## config.mk

```make
export PLATFORM = ihp-sg13g2
export DESIGN_NAME = alu_16
export DESIGN_NICKNAME = d
export VERILOG_FILES = /design/src/rtl/alu_pkg.sv /design/src/rtl/alu_core.sv /design/src/rtl/alu_16.sv
export SDC_FILE = /design/constraint.sdc
export NUM_CORES = 1
export LEC_CHECK = 0
export BUFFER_PORTS_ARGS = -buffer_cell sg13g2_buf_2
export CAP_MARGIN = 40
export CORE_UTILIZATION = 65
export CTS_CLUSTER_SIZE = 7
export DETAILED_ROUTE_END_ITERATION = 8
export PLACE_DENSITY = 0.89
export SETUP_SLACK_MARGIN = 0.4
export SKIP_CTS_REPAIR_TIMING = 1
export SYNTH_ARGS = -nofsm -noshare
export SYNTH_HDL_FRONTEND = slang
export SYNTH_HIERARCHICAL = 1
export SYNTH_SLANG_ARGS = --single-unit
```

## constraint.sdc

```tcl
create_clock -name clk -period 2.75 [get_ports clk]
set_input_delay 0 -clock clk [delete_from_list [all_inputs] [get_ports clk]]
set_output_delay 0 -clock clk [all_outputs]
set_load 0.02 [all_outputs]
```

## src/rtl/alu_pkg.sv

```systemverilog
// Shared definitions for the 16-bit ALU: default width and operation codes.
// op[2] inverts B and forces carry-in; op[1:0] selects the function.
package alu_pkg;
  localparam int WIDTH = 16;

  localparam logic [2:0] OP_AND   = 3'b000;
  localparam logic [2:0] OP_OR    = 3'b001;
  localparam logic [2:0] OP_ADD   = 3'b010;
  localparam logic [2:0] OP_RSVD  = 3'b011;
  localparam logic [2:0] OP_AND_N = 3'b100;
  localparam logic [2:0] OP_OR_N  = 3'b101;
  localparam logic [2:0] OP_SUB   = 3'b110;
  localparam logic [2:0] OP_SLT   = 3'b111;
endpackage

```

## src/rtl/alu_core.sv

```systemverilog
// Combinational ALU datapath: next result, zero, carry and signed overflow.
// A single adder serves ADD, SUB and SLT through the B-invert / carry-in path.
module alu_core
  import alu_pkg::*;
#(
  parameter int WIDTH = alu_pkg::WIDTH
) (
  input  logic [2:0]       op,
  input  logic [WIDTH-1:0] a,
  input  logic [WIDTH-1:0] b,
  output logic [WIDTH-1:0] result_nxt,
  output logic             zero_nxt,
  output logic             carry_nxt,
  output logic             overflow_nxt
);
  logic signed [WIDTH-1:0] a_s;
  logic signed [WIDTH-1:0] bb_s;
  logic        [WIDTH:0]   sum_ext;
  logic signed [WIDTH-1:0] sum_s;
  logic                    add_ovf;

  assign a_s     = a;
  assign bb_s    = op[2] ? ~b : b;
  assign sum_ext = {1'b0, a_s} + {1'b0, bb_s} + {{WIDTH{1'b0}}, op[2]};
  assign sum_s   = sum_ext[WIDTH-1:0];

  // Overflow: both adder inputs share a sign that the sum does not.
  assign add_ovf = (a_s[WIDTH-1] == bb_s[WIDTH-1]) && (sum_s[WIDTH-1] != a_s[WIDTH-1]);

  always_comb begin
    result_nxt   = '0;
    carry_nxt    = 1'b0;
    overflow_nxt = 1'b0;
    case (op)
      OP_AND, OP_AND_N: result_nxt = a_s & bb_s;
      OP_OR,  OP_OR_N:  result_nxt = a_s | bb_s;
      OP_ADD, OP_SUB: begin
        result_nxt   = sum_s;
        carry_nxt    = sum_ext[WIDTH];
        overflow_nxt = add_ovf;
      end
      OP_SLT:  result_nxt = {{(WIDTH-1){1'b0}}, sum_s[WIDTH-1] ^ add_ovf};
      OP_RSVD: result_nxt = '0;
      default: result_nxt = '0;
    endcase
  end

  assign zero_nxt = (result_nxt == '0);
endmodule

```

## src/rtl/alu_16.sv

```systemverilog
// 16-bit MIPS-style ALU: combinational core followed by one output register stage.
// Outputs hold while in_valid is low; out_valid marks a fresh result.
module alu_16
  import alu_pkg::*;
#(
  parameter int WIDTH = alu_pkg::WIDTH
) (
  input  logic             clk,
  input  logic             rst_n,
  input  logic [2:0]       op,
  input  logic [WIDTH-1:0] a,
  input  logic [WIDTH-1:0] b,
  input  logic             in_valid,
  output logic [WIDTH-1:0] result,
  output logic             zero,
  output logic             out_valid,
  output logic             carry_out,
  output logic             overflow
);
  logic [WIDTH-1:0] result_p0;
  logic             zero_p0;
  logic             carry_p0;
  logic             overflow_p0;

  logic signed [WIDTH-1:0] result_p1;
  logic                    zero_p1;
  logic                    carry_p1;
  logic                    overflow_p1;
  logic                    vld_p1;

  alu_core #(.WIDTH(WIDTH)) u_core (
    .op           (op),
    .a            (a),
    .b            (b),
    .result_nxt   (result_p0),
    .zero_nxt     (zero_p0),
    .carry_nxt    (carry_p0),
    .overflow_nxt (overflow_p0)
  );

  // Stage p0 -> p1: capture on valid, otherwise hold; reset clears an in-flight op.
  always_ff @(posedge clk or negedge rst_n) begin
    if (!rst_n) begin
      result_p1   <= '0;
      zero_p1     <= 1'b1;
      carry_p1    <= 1'b0;
      overflow_p1 <= 1'b0;
      vld_p1      <= 1'b0;
    end else begin
      vld_p1 <= in_valid;
      if (in_valid) begin
        result_p1   <= result_p0;
        zero_p1     <= zero_p0;
        carry_p1    <= carry_p0;
        overflow_p1 <= overflow_p0;
      end
    end
  end

  assign result    = result_p1;
  assign zero      = zero_p1;
  assign carry_out = carry_p1;
  assign overflow  = overflow_p1;
  assign out_valid = vld_p1;
endmodule

```

==> results of run 1 <==
## metal layers
layer | vias up | part of all wire [%] | global-route usage [%]
Metal5 | - | 0.065 | 0
Metal4 | 4 | 8.3 | 0.383
Metal3 | 223 | 41 | 14.7
Metal2 | 1774 | 51 | 29.5
Metal1 | 1953 | - | -
## cells in the mapped netlist (2+ instances only)
| library cell | n |
|---|---|
| nand2b_1 | 14 |
| or2_1 | 4 |
| xor2_1 | 16 |
| inv_1 | 27 |
| xnor2_1 | 15 |
| a221oi_1 | 11 |
| buf_8 | 2 |
| dfrbpq_1 | 20 |
| a21o_1 | 15 |
| and4_1 | 3 |
| nand3_1 | 16 |
| nor2_1 | 45 |
| or4_1 | 9 |
| and2_1 | 11 |
| nand4_1 | 16 |
| nor4_1 | 6 |
| nor3_1 | 14 |
| nand2_1 | 56 |
| nor2b_1 | 10 |
| o21ai_1 | 58 |
| mux2_1 | 26 |
| buf_4 | 3 |
| a21oi_1 | 42 |
| a22oi_1 | 18 |
| or3_1 | 3 |
| buf_16 | 3 |
| and3_1 | 6 |
| buf_1 | 27 |
| buf_2 | 9 |
## power groups by stage
stage          Sequential [W]  Combinational [W]  Clock [W]
3_5_place_dp         0.000469           0.000437          0
5_1_grt              0.000468           0.000491   0.000139
3_3_place_gp         0.000467           0.000418          0
4_1_cts              0.000465           0.000438   0.000129
6_report             0.000464           0.000451   0.000129
2_1_floorplan        0.000490           0.000294          0
## state kept, by name, indices dropped and copies added, names as in the netlist
name       flops
result        16
carry_out      1
out_valid      1
overflow       1
zero           1
## kinds of logic after synthesis
| kind of cell | synth area share, % |
|---|---|
| simple gates | 32.8 |
| compound gates | 24.3 |
| buf+inv | 11.0 |
| xor+xnor | 7.53 |
| mux | 7.90 |
| flops | 16.4 |
## through the flow
| step | total power, W | worst slack [ns] | area, um^2 | std cells |
|---|---|---|---|---|
| finish | 0.00104 | 0.504 | 6440 | 579 |
| global route | 0.00110 | 0.335 | 6440 | 579 |
| CTS | 0.00103 | 0.433 | 6380 | 573 |
| detailed placement | 0.000906 | 0.244 | 6310 | 568 |
| global placement | 0.000885 | 0.347 | 6310 | 568 |
| floorplan | 0.000784 | 0.880 | 5970 | 511 |
## path summary, 6_finish.rpt
check / from / to / cells after the start
worst max-delay path: op[2] / zero$_DFFE_PN1P_ / 14
worst min-delay path: rst_n / result[12]$_DFFE_PN0P_ / 1
worst max register to register: result[4]$_DFFE_PN0P_ / result[4]$_DFFE_PN0P_ / 1
worst min register to register: result[6]$_DFFE_PN0P_ / result[6]$_DFFE_PN0P_ / 1
max in group asynchronous: rst_n / result[0]$_DFFE_PN0P_ / 2
min in group clk: in_valid / zero$_DFFE_PN1P_ / 2
## layout make-up
class                      count  share of cell area (%)
timing repair buffer         107                    13.7
clock buffer                   5                    1.13
sequential                    20                    15.2
multi-input combinational    419                    67.5
inverter                      28                    2.40
==> summary by stage, run 1 <==
Clock tree
Buffers inserted during clock tree synthesis total 5. The H-tree level count is 2. TritonCTS built the clock tree. For the worst-skew pair, the clock arrives at the later sink with an insertion delay of 0.19 ns.

The number of sinks on the clock net is 20. The buffer levels on the longest clock path is 2. Clock-pin slew was measured on the worst setup and hold paths at 0.04 ns. The buffer cell driving the clock tree root is buf_4.

Die
The number of well taps is 0. The total die area is 17100 um^2. Once the floorplan was initialized, standard cells occupied 68.9% of the core. In this run the vertical extent of the chip is 131 um. 58 I/O pins were placed.

The die width is 131 um. The core region is 8670 um^2. The number of placement rows is 24.

Worst setup path
Traced cell by cell, the critical path runs through buf_2 > buf_2 > buf_1 > nor2b_1 > a221oi_1 > a221oi_1 > a221oi_1 > or3_1 > a21oi_1 > or3_1 > mux2_1 > nand4_1 > nor3_2 > a21oi_1. The kind of critical path is in -> reg. The cell family contributing the most delay on the critical path is compound AO/OA/AOI/OAI gates. The arrival time at the worst endpoint is 2.32 ns. The slowest cell on the critical path is a221oi_1. Data on the critical path is required at its endpoint by 2.82 ns. Along the worst path, the maximum fanout reaches 8. The worst setup path is captured at a flip-flop. For this run, the slowest stage of the critical path takes 0.33 ns. The register-to-register setup slack is 2.31 ns. The most numerous cell type found on the critical path is a221oi_1. The kind of launch point of the worst setup path is an input pin. The number of buffers and inverters on the critical path is 3.

Synthesis
Synthesis produced a netlist with a net count of 549. The most used flip-flop cell after synthesis is dfrbpq_1. The cell count after synthesis came out at 511. By area the synthesized netlist is led by dfrbpq_1 16%, o21ai_1 8.8%, mux2_1 7.9%, nand2_1 6.8%, a21oi_1 6.4%. During synthesis, Yosys emitted a total of 4 warnings. Synthesis instantiated 35 different standard cells from the library. In this run, synthesis produced a sequential element count of 20.

In this run the cell area of the synthesized design comes to 5970 um^2. The average cell area after synthesis is 11.7 um^2. The dominant cell type by area after synthesis is dfrbpq_1. The register area share after synthesis is 16.4%. The fraction of post-synthesis cell area in the top cell type by area is 16.4%.

Routing
In the detailed route, the total length drawn on Metal4 is 1160 um. The routed length per placed instance is 24.0 um. The first detailed-routing pass ran for 4 iterations.

In this run, the number of DRC markers left after iteration 0 of detailed routing was 404. The remaining routing DRC violations is 0. The Metal2 routed wirelength after detailed routing is 7100 um. The final antenna-violating net count is 0. The total length of routed Metal3 wires is 5630 um. Across all layers, the routed design uses 3954 vias. For this block, the routed nets add up to 13900 um of wire. Using the TritonRoute via totals, the vias-per-cell ratio works out to 6.83.

GRT
The number of antenna violations at the first check in global routing is 0. Global routing finished with a remaining overflow of 0. The number of global-route vias before repair is 3597. The total global-route track usage is 10.6%. The first global-routing pass estimated 21800 um of wire. Entering global routing, the biggest net connects 9 pins.

STA
Setup violations remaining at the end of the flow were counted as 0. The worst hold slack is 0.0252 ns. Setup repair after global routing left no endpoint under its margin. The setup TNS is 0 ns. The transition time at the pin with the least slew margin is 0.378 ns. The count of final max-slew check failures is 0. Derived from the worst setup path, the maximum achievable clock frequency is 0.445 GHz. The final period utilization is 81.7%. Measured against its own limit, the worst slew margin works out to 84.9%. The final hold violation count is 0.

The max-fanout violation count is 0. The shortest clock period the worst path allows after layout is 2.25 ns. The worst clock skew is 0 ns.

Final layout
The antenna cell count is 0. In the final layout, the multi-input gates occupy 4350 um^2. Compared with the post-synthesis result, the final layout area differs by 7.77%. In the layout the commonest cells are 59 x buf_2, 58 x o21ai_1, 56 x nand2_1. The number of fillers in the final layout is 429. The most common cell after layout, fill and taps aside is buf_2. The post-layout utilization of the core is 74.3%. The net count of the finished layout is 619.

The post-route netlist has 12.3% of its cells at a drive strength greater than 1. Across the whole layout, storage elements account for 980 um^2.

Power and ir drop
The analysis attributes to net switching a power of 0.000347 W. Summed over all cells, the static leakage comes to 171 nW. The fraction of power spent switching nets is 33.3%.

The share of total power dissipated in combinational logic is 43.2%. The cell-internal power is 0.000697 W. VDD sags by at most 1.53 mV. For this design the ratio of total power to cell area is 162 nW/um^2. The clock network power share is 12.3%. The share of total power dissipated in sequential elements is 44.5%.

Hold path
The worst min-delay path class is in -> async.

Placement
Routability-driven placement finished with a final weighted congestion of 0.504. The port buffer count is 57. Once detailed placement completed, the half-perimeter wirelength came to 11400 um.

Run status
The flow ran to the end, and the final reports show no timing, DRC or antenna violations.

Run
The tool flagged a number of max-cap violations equal to 0.
No activity file was read; power rests on OpenSTA's default activity.
==> run 2, diff against run 1 <==
--- a/config.mk
+++ b/config.mk
@@ -5,12 +5,13 @@
 export SDC_FILE = /design/constraint.sdc
 export NUM_CORES = 1
 export LEC_CHECK = 0
+export ABC_AREA = 1
 export BUFFER_PORTS_ARGS = -buffer_cell sg13g2_buf_2
 export CAP_MARGIN = 40
-export CORE_UTILIZATION = 65
+export CORE_UTILIZATION = 56
 export CTS_CLUSTER_SIZE = 7
 export DETAILED_ROUTE_END_ITERATION = 8
-export PLACE_DENSITY = 0.89
+export PLACE_DENSITY = 0.83
 export SETUP_SLACK_MARGIN = 0.4
 export SKIP_CTS_REPAIR_TIMING = 1
 export SYNTH_ARGS = -nofsm -noshare
==> constraint.sdc (replaced) <==
create_clock -name clk -period 2.1 [get_ports clk]
set_input_delay 0 -clock clk [delete_from_list [all_inputs] [get_ports clk]]
set_output_delay 0 -clock clk [all_outputs]
set_load 0.02 [all_outputs]
==> run 2 against run 1 <==
  * Area after synthesis fell by 38%
  * Design area down 29%
  * Sequential power is 26% higher
  * Utilization is 2.6 points lower
  * Routed wire length decreased by 45%
  * Clock power is 29% higher
  * Synthesized cell count shrank 35%
  * Non-clock buffer count is 2 higher
  * Register-to-register slack lost 0.64 ns
  * Clock-buffer cell count unchanged
  * Power is 10% higher
  * Critical endpoint unchanged
  * Largest power group unchanged
==> summary by stage, run 2 <==
Run status
Run status: completed (unchanged).

STA
Static timing analysis puts the maximum clock frequency at 0.488 GHz. The count of final max-slew check failures came to 0 (unchanged). The final hold violation count came to 0 (unchanged). The final count of negative-setup-slack endpoints came to 0 (unchanged).

The worst clock skew is 0 ns (unchanged). The transition time at the pin with the least slew margin is 0.214 ns (was 0.378 ns). Unrepaired setup endpoints after global routing: true (was false). The normalized max-slew margin came to 91.5% (was 84.9%). The worst path uses 97.6% of the clock period. The final worst-path setup slack was 0.0508 ns (was 0.504 ns). The shortest clock period the worst path allows after layout is 2.05 ns.

The max-fanout violation count was 0 (unchanged).

Clock tree
The buffer levels on the longest clock path is 2 (unchanged). The clock-pin slew of the registers on the worst-case setup and hold paths was 0.04 ns (about the same). The H-tree level count is 2 (unchanged). The CTS buffer count is 5 (unchanged). The CTS tree is done (unchanged). The clock latency on the worst-skew pair is 0.18 ns (was 0.19 ns). The number of sinks on the clock net is 20 (unchanged). The buffer cell driving the clock tree root is buf_4 (unchanged).

Placement
The half-perimeter wire length after detailed placement was 6070 um (was 11400 um). The port buffer count is 57 (unchanged). The number of cells in the design after placement came to 417 (was 568).

The placed standard-cell area was 4290 um^2 (was 6310 um^2). The global placement routability congestion is 0.505 (was 0.504). The pre-CTS worst setup slack is -0.0911 ns (was 0.244 ns).

Final layout
The combined area of the multi-input logic cells came to 2340 um^2 (was 4350 um^2). The number of standard cells in the final layout excluding fillers is 438 (was 579). The fraction of layout cells with a size suffix above 1 is 26.3% (was 12.3%). Most frequent cells in the layout: 82 x nand2_1, 58 x buf_2, 49 x buf_1 (was 59 x buf_2, 58 x o21ai_1, 56 x nand2_1). The number of flip-flops in the largest register was 16 (unchanged). The number of fillers in the final layout came to 371 (was 429). The total number of nets in the final design came to 478 (was 619).

The area used by sequential logic in the layout is 980 um^2 (unchanged). The synthesis-to-layout area growth is 24.5% (was 7.77%). The most common cell after layout, fill and taps aside is nand2_1 (was buf_2). The post-layout utilization of the core came to 71.7% (was 74.3%). The cell area after layout is 4590 um^2 (was 6440 um^2).

The antenna cell count is 0 (unchanged).

Routing
The final antenna-violating net count is 0 (unchanged). The total via count in the routed design came to 2228 (was 3954). The total length of routed Metal3 wires was 3240 um (was 5630 um). The remaining routing DRC violations is 0 (unchanged).

The sum of routed wire length over all layers is 7650 um (was 13900 um). The total length of routed Metal4 wires is 278 um (was 1160 um). The detailed-router iteration count before antenna repair is 4 (unchanged). The average via count per standard cell is 5.09 (was 6.83).

The Metal2 routed wirelength after detailed routing is 4130 um (was 7100 um). The routed length per placed instance is 17.5 um (was 24.0 um). The top routing layer in use is Metal4 (was Metal5).

The iteration-0 DRC count of the detailed router is 137 (was 404).

Die
The vertical die dimension is 116 um (was 131 um). The total die area came to 13500 um^2 (was 17100 um^2). The number of placement rows is 21 (was 24).

The die width was 116 um (was 131 um). The initial standard-cell utilization of the core is 57.6% (was 68.9%). The number of top-level design ports is 58 (unchanged). The core area was 6400 um^2 (was 8670 um^2). The number of well taps is 0 (unchanged).

Synthesis
The post-synth design cell area is 3690 um^2 (was 5970 um^2). The library cell with the highest instance count after synthesis is nand2_1 (was o21ai_1). Most area-consuming cells after synthesis: dfrbpq_1 27%, nand2_1 18%, nor2_1 10%, nand2_2 8.0%, inv_1 6.3% (was dfrbpq_1 16%, o21ai_1 8.8%, mux2_1 7.9%, nand2_1 6.8%, a21oi_1 6.4%). The fraction of post-synthesis cell area in the top cell type by area is 26.6% (was 16.4%). The number of unique standard cell types used by synthesis is 28 (was 35). The register area share after synthesis is 26.6% (was 16.4%).

The dominant cell type by area after synthesis is dfrbpq_1 (unchanged). Leading post-synthesis cells by instance count: 92 x nand2_1, 52 x nor2_1, 43 x inv_1, 27 x nand2_2 (was 58 x o21ai_1, 56 x nand2_1, 45 x nor2_1, 42 x a21oi_1). The most used flip-flop cell after synthesis is dfrbpq_1 (unchanged). The net count of the mapped netlist is 370 (was 549). The average cell area after synthesis is 11.1 um^2 (was 11.7 um^2). The number of instances in the synthesized netlist is 332 (was 511).

The register bit total from synthesis is 20 (unchanged). The count of synthesis-stage warnings from yosys is 4 (unchanged).

GRT
The total global-route track usage is 7.35% (was 10.6%). The global-route wire length before repair is 11800 um (was 21800 um). The global route total overflow came to 0 (unchanged). The number of antenna violations at the first check in global routing is 0 (unchanged). The number of global-route vias before repair is 2145 (was 3597). The pin count of the biggest net entering global routing is 9 (unchanged).

Worst setup path
The dominant cell type by count on the critical path is nand2_2 (was a221oi_1). The register-to-register setup slack came to 1.67 ns (was 2.31 ns). The slowest cell on the critical path is nand3_1 (was a221oi_1). The top fanout value on the critical path is 6 (was 8). The kind of critical path is in -> reg (unchanged). The delay of the slowest critical-path stage was 0.15 ns (was 0.33 ns).

The worst flop-to-flop path startpoint is result[4]$_DFFE_PN0P_ (unchanged). The capturing point of the worst reg2reg path is result[4]$_DFFE_PN0P_ (unchanged). The required time of the critical path is 2.17 ns (was 2.82 ns). The number of cells traversed by the worst register-to-register path is 2 (was 1). The kind of launch point of the worst setup path is an input pin (unchanged). The arrival time at the worst endpoint is 2.12 ns (was 2.32 ns).

The element type at the critical path end was a flip-flop (unchanged).

Power and ir drop
The ratio of total power to cell area came to 251 nW/um^2 (was 162 nW/um^2). The total power draw is 0.00115 W (was 0.00104 W). The worst supply voltage drop on vdd is 1.74 mV (was 1.53 mV). The reported leakage power was 132 nW (was 171 nW).

Hold path
The worst min-delay path class is in -> async (unchanged).

Run
The total of max-cap violations is 0 (unchanged).
## run 2: changes by cell type after synthesis, sizes merged, moves of 16 or more
cell / before / now
nand2: 56 / 119
buf: 44 / 8
inv: 28 / 44
a21oi: 42 / 8
mux2: 26 / 0
o21ai: 58 / 21
a22oi: 18 / 1
nand4: 16 / 0
## run 2: through the flow
step           hold WS (ns)  setup TNS (ns)
3_3_place_gp          0.223         -0.0131
6_report             0.0344               0
5_1_grt              0.0348          -0.185
4_1_cts              0.0369               0
3_5_place_dp          0.229         -0.0975
2_1_floorplan        0.0322               0
## run 2: worst max path at each step
stage	from	to	cells past startpoint
5_1_grt	op[2]	zero$_DFFE_PN1P_	29
6_report	op[2]	zero$_DFFE_PN1P_	29
2_1_floorplan	op[2]	zero$_DFFE_PN1P_	29
4_1_cts	op[2]	zero$_DFFE_PN1P_	30
3_5_place_dp	op[2]	zero$_DFFE_PN1P_	30
3_3_place_gp	op[2]	zero$_DFFE_PN1P_	23
## run 2: metal layers
metal	vias to the layer above	global-route usage, %
Metal5	-	0
Metal4	0	0
Metal3	54	11.4
Metal2	924	19.0
Metal1	1250	-
## run 2: critical path, delay by kind of cell
kind,cells,cell delay [ns]
xor+xnor,1,0.12
compound gates,2,0.18
buf+inv,3,0.22
simple gates,23,1.60
## run 2: logic make-up (layout without fill, tap and decap cells)
family,count (synthesis),in the layout,share of synthesized area (%)
DFF,20,20,26.6
xor gates and xnor gates,17,17,6.69
AOI/OAI and AO/OA,32,32,8.31
buffers and inverters,52,158,11.8
and+or+nand+nor,211,211,46.6
## run 2: cell type report
class / instances / share of cell area, %
inverter: 44 / 5.41
timing repair buffer: 109 / 20.7
clock buffer: 5 / 1.58
multi-input combinational: 260 / 51.0
sequential: 20 / 21.3
## run 2: power by group
part	switching, W	internal, W
clock	0.0000781	0.0000873
sequential	0.0000137	0.000570
combinational	0.000233	0.000171
==> run 3, diff against run 2 <==
--- a/config.mk
+++ b/config.mk
@@ -11,7 +11,7 @@
 export CORE_UTILIZATION = 56
 export CTS_CLUSTER_SIZE = 7
 export DETAILED_ROUTE_END_ITERATION = 8
-export PLACE_DENSITY = 0.83
+export PLACE_DENSITY = 0.81
 export SETUP_SLACK_MARGIN = 0.4
 export SKIP_CTS_REPAIR_TIMING = 1
 export SYNTH_ARGS = -nofsm -noshare
==> run 3 against run 2 <==
  * Sequential power barely moved
  * Clock-buffer cell count unchanged
  * Routed wire length rose by 0.18%
  * Critical path depth up 3
  * Via count up 0.81%
  * Combinational power rose by 1%
  * Register-to-register slack hardly changed
  * Utilization grew 0.23 points
  * Global-route usage down 0.15 points
  * Highest routed layer unchanged
==> summary by stage, run 3 (synthesized netlist as in run 2, its figures left out) <==
STA
The shortest clock period the worst path allows after layout was 2.01 ns (was 2.05 ns). The upper clock frequency limit was 0.497 GHz (was 0.488 GHz). Unrepaired setup endpoints after global routing: true (unchanged). The transition time at the pin with the least slew margin came to 0.238 ns (was 0.214 ns). The final count of negative-setup-slack endpoints came to 0 (unchanged).

The count of final max-slew check failures was 0 (unchanged). The final hold violation count is 0 (unchanged). The final worst-path setup slack is 0.0862 ns (was 0.0508 ns).

The max-fanout violation count is 0 (unchanged). The worst clock skew is 0 ns (unchanged). The final period utilization is 95.9% (was 97.6%). The normalized max-slew margin is 90.5% (was 91.5%).

Power and ir drop
The total power draw is 0.00116 W (was 0.00115 W). The ratio of total power to cell area is 251 nW/um^2 (about the same). The reported leakage power is 135 nW (was 132 nW). The worst supply voltage drop on vdd is 1.64 mV (was 1.74 mV).

Worst setup path
The delay of the slowest critical-path stage is 0.15 ns (about the same). The dominant cell type by count on the critical path is nand2_2 (unchanged). The element type at the critical path end was a flip-flop (unchanged). The top fanout value on the critical path was 4 (was 6). The kind of critical path is in -> reg (unchanged). The cell class contributing the biggest share of worst-path delay is simple AND/OR/NAND/NOR gates (unchanged). The kind of launch point of the worst setup path was an input pin (unchanged). The slowest cell on the critical path was nand3_1 (unchanged). The number of buffers and inverters on the critical path is 5 (was 3). The arrival time at the worst endpoint is 2.08 ns (was 2.12 ns).

The required time of the critical path is 2.17 ns (about the same).

Clock tree
The buffer levels on the longest clock path is 2 (unchanged). The buffer cell driving the clock tree root is buf_4 (unchanged). The H-tree level count is 2 (unchanged).

The CTS tree is done (unchanged). The CTS buffer count is 5 (unchanged). The clock latency on the worst-skew pair is 0.18 ns (about the same). The clock-pin slew of the registers on the worst-case setup and hold paths is 0.04 ns (about the same).

The number of sinks on the clock net is 20 (unchanged).

Placement
The placed standard-cell area is 4300 um^2 (was 4290 um^2). The number of cells in the design after placement is 419 (was 417). The port buffer count is 57 (unchanged).

The pre-CTS worst setup slack came to -0.116 ns (was -0.0911 ns). The half-perimeter wire length after detailed placement is 6220 um (was 6070 um). The global placement routability congestion is 0.507 (was 0.505).

Final layout
The number of fillers in the final layout is 344 (was 371). The fraction of layout cells with a size suffix above 1 is 25.9% (was 26.3%). The number of standard cells in the final layout excluding fillers is 441 (was 438).

The number of flip-flops in the largest register is 16 (unchanged). The antenna cell count is 0 (unchanged). Most frequent cells in the layout: 80 x nand2_1, 58 x buf_2, 52 x buf_1 (was 82 x nand2_1, 58 x buf_2, 49 x buf_1). The most common cell after layout, fill and taps aside is nand2_1 (unchanged).

The synthesis-to-layout area growth was 24.9% (was 24.5%). The total number of nets in the final design is 481 (was 478). The cell area after layout is 4610 um^2 (was 4590 um^2).

GRT
The global-route wire length before repair is 11500 um (was 11800 um). The number of antenna violations at the first check in global routing is 0 (unchanged). The pin count of the biggest net entering global routing came to 9 (unchanged). The total global-route track usage is 7.20% (was 7.35%). The number of global-route vias before repair is 2156 (was 2145).

The global route total overflow is 0 (unchanged).

Die
The number of placement rows is 21 (unchanged). The number of well taps was 0 (unchanged). The number of top-level design ports is 58 (unchanged). The vertical die dimension is 116 um (unchanged). The total die area is 13500 um^2 (unchanged). The die width is 116 um (unchanged). The initial standard-cell utilization of the core is 57.6% (unchanged).

The core area came to 6400 um^2 (unchanged).

Routing
The iteration-0 DRC count of the detailed router is 84 (was 137). The average via count per standard cell was 5.09 (about the same). The total via count in the routed design was 2246 (was 2228). The detailed-router iteration count before antenna repair is 4 (unchanged).

The sum of routed wire length over all layers is 7660 um (was 7650 um). The final antenna-violating net count was 0 (unchanged). The routed length per placed instance is 17.4 um (was 17.5 um). The remaining routing DRC violations was 0 (unchanged).

Run status
Run status: completed (unchanged).

Run
The total of max-cap violations is 0 (unchanged).

Hold path
The worst min-delay path class was in -> async (unchanged).
[run 3: final cells by class]
type | count | area, um^2 | area share, %
clock buffers | 5 | 72.6 | 1.58
repair buffers | 112 | 973 | 21.1
inverters | 44 | 247 | 5.36
flip-flops and latches | 20 | 980 | 21.3
multi-input cells | 260 | 2340 | 50.7
[run 3: power breakdown]
group / switching [W] / internal, W / total, W
logic: 0.000235 / 0.000174 / 0.000409
registers: 0.0000148 / 0.000570 / 0.000585
clock network: 0.0000747 / 0.0000873 / 0.000162
total: 0.000325 / 0.000831 / 0.00116
[run 3: path summary, 6_finish.rpt]
check / start / end / slack [ns] / cells after the start
max: b[2] / zero$_DFFE_PN1P_ / 0.09 / 32
min: rst_n / result[8]$_DFFE_PN0P_ / 0.03 / 1
max reg2reg: zero$_DFFE_PN1P_ / zero$_DFFE_PN1P_ / 1.68 / 2
min reg2reg: result[7]$_DFFE_PN0P_ / result[7]$_DFFE_PN0P_ / 0.29 / 2
max in group asynchronous: rst_n / result[2]$_DFFE_PN0P_ / 1.52 / 3
min in group clk: in_valid / result[15]$_DFFE_PN0P_ / 0.03 / 3
[run 3: per-stage QoR]
step	hold WS (ns)	util, %	setup TNS (ns)
after floorplan	0.0322	-	0
after global placement	0.213	67.1	0
after detailed placement	0.215	67.1	-0.186
after CTS	0.0229	68.3	0
after global routing	0.0264	72.0	-0.225
final	0.0273	72.0	0
[run 3: metal layers]
metal	up-vias	global-route usage, %	wire [um]
Metal5	-	0	0
Metal1	1256	-	-
Metal4	0	0	139
Metal2	961	18.3	4270
Metal3	29	11.4	3260
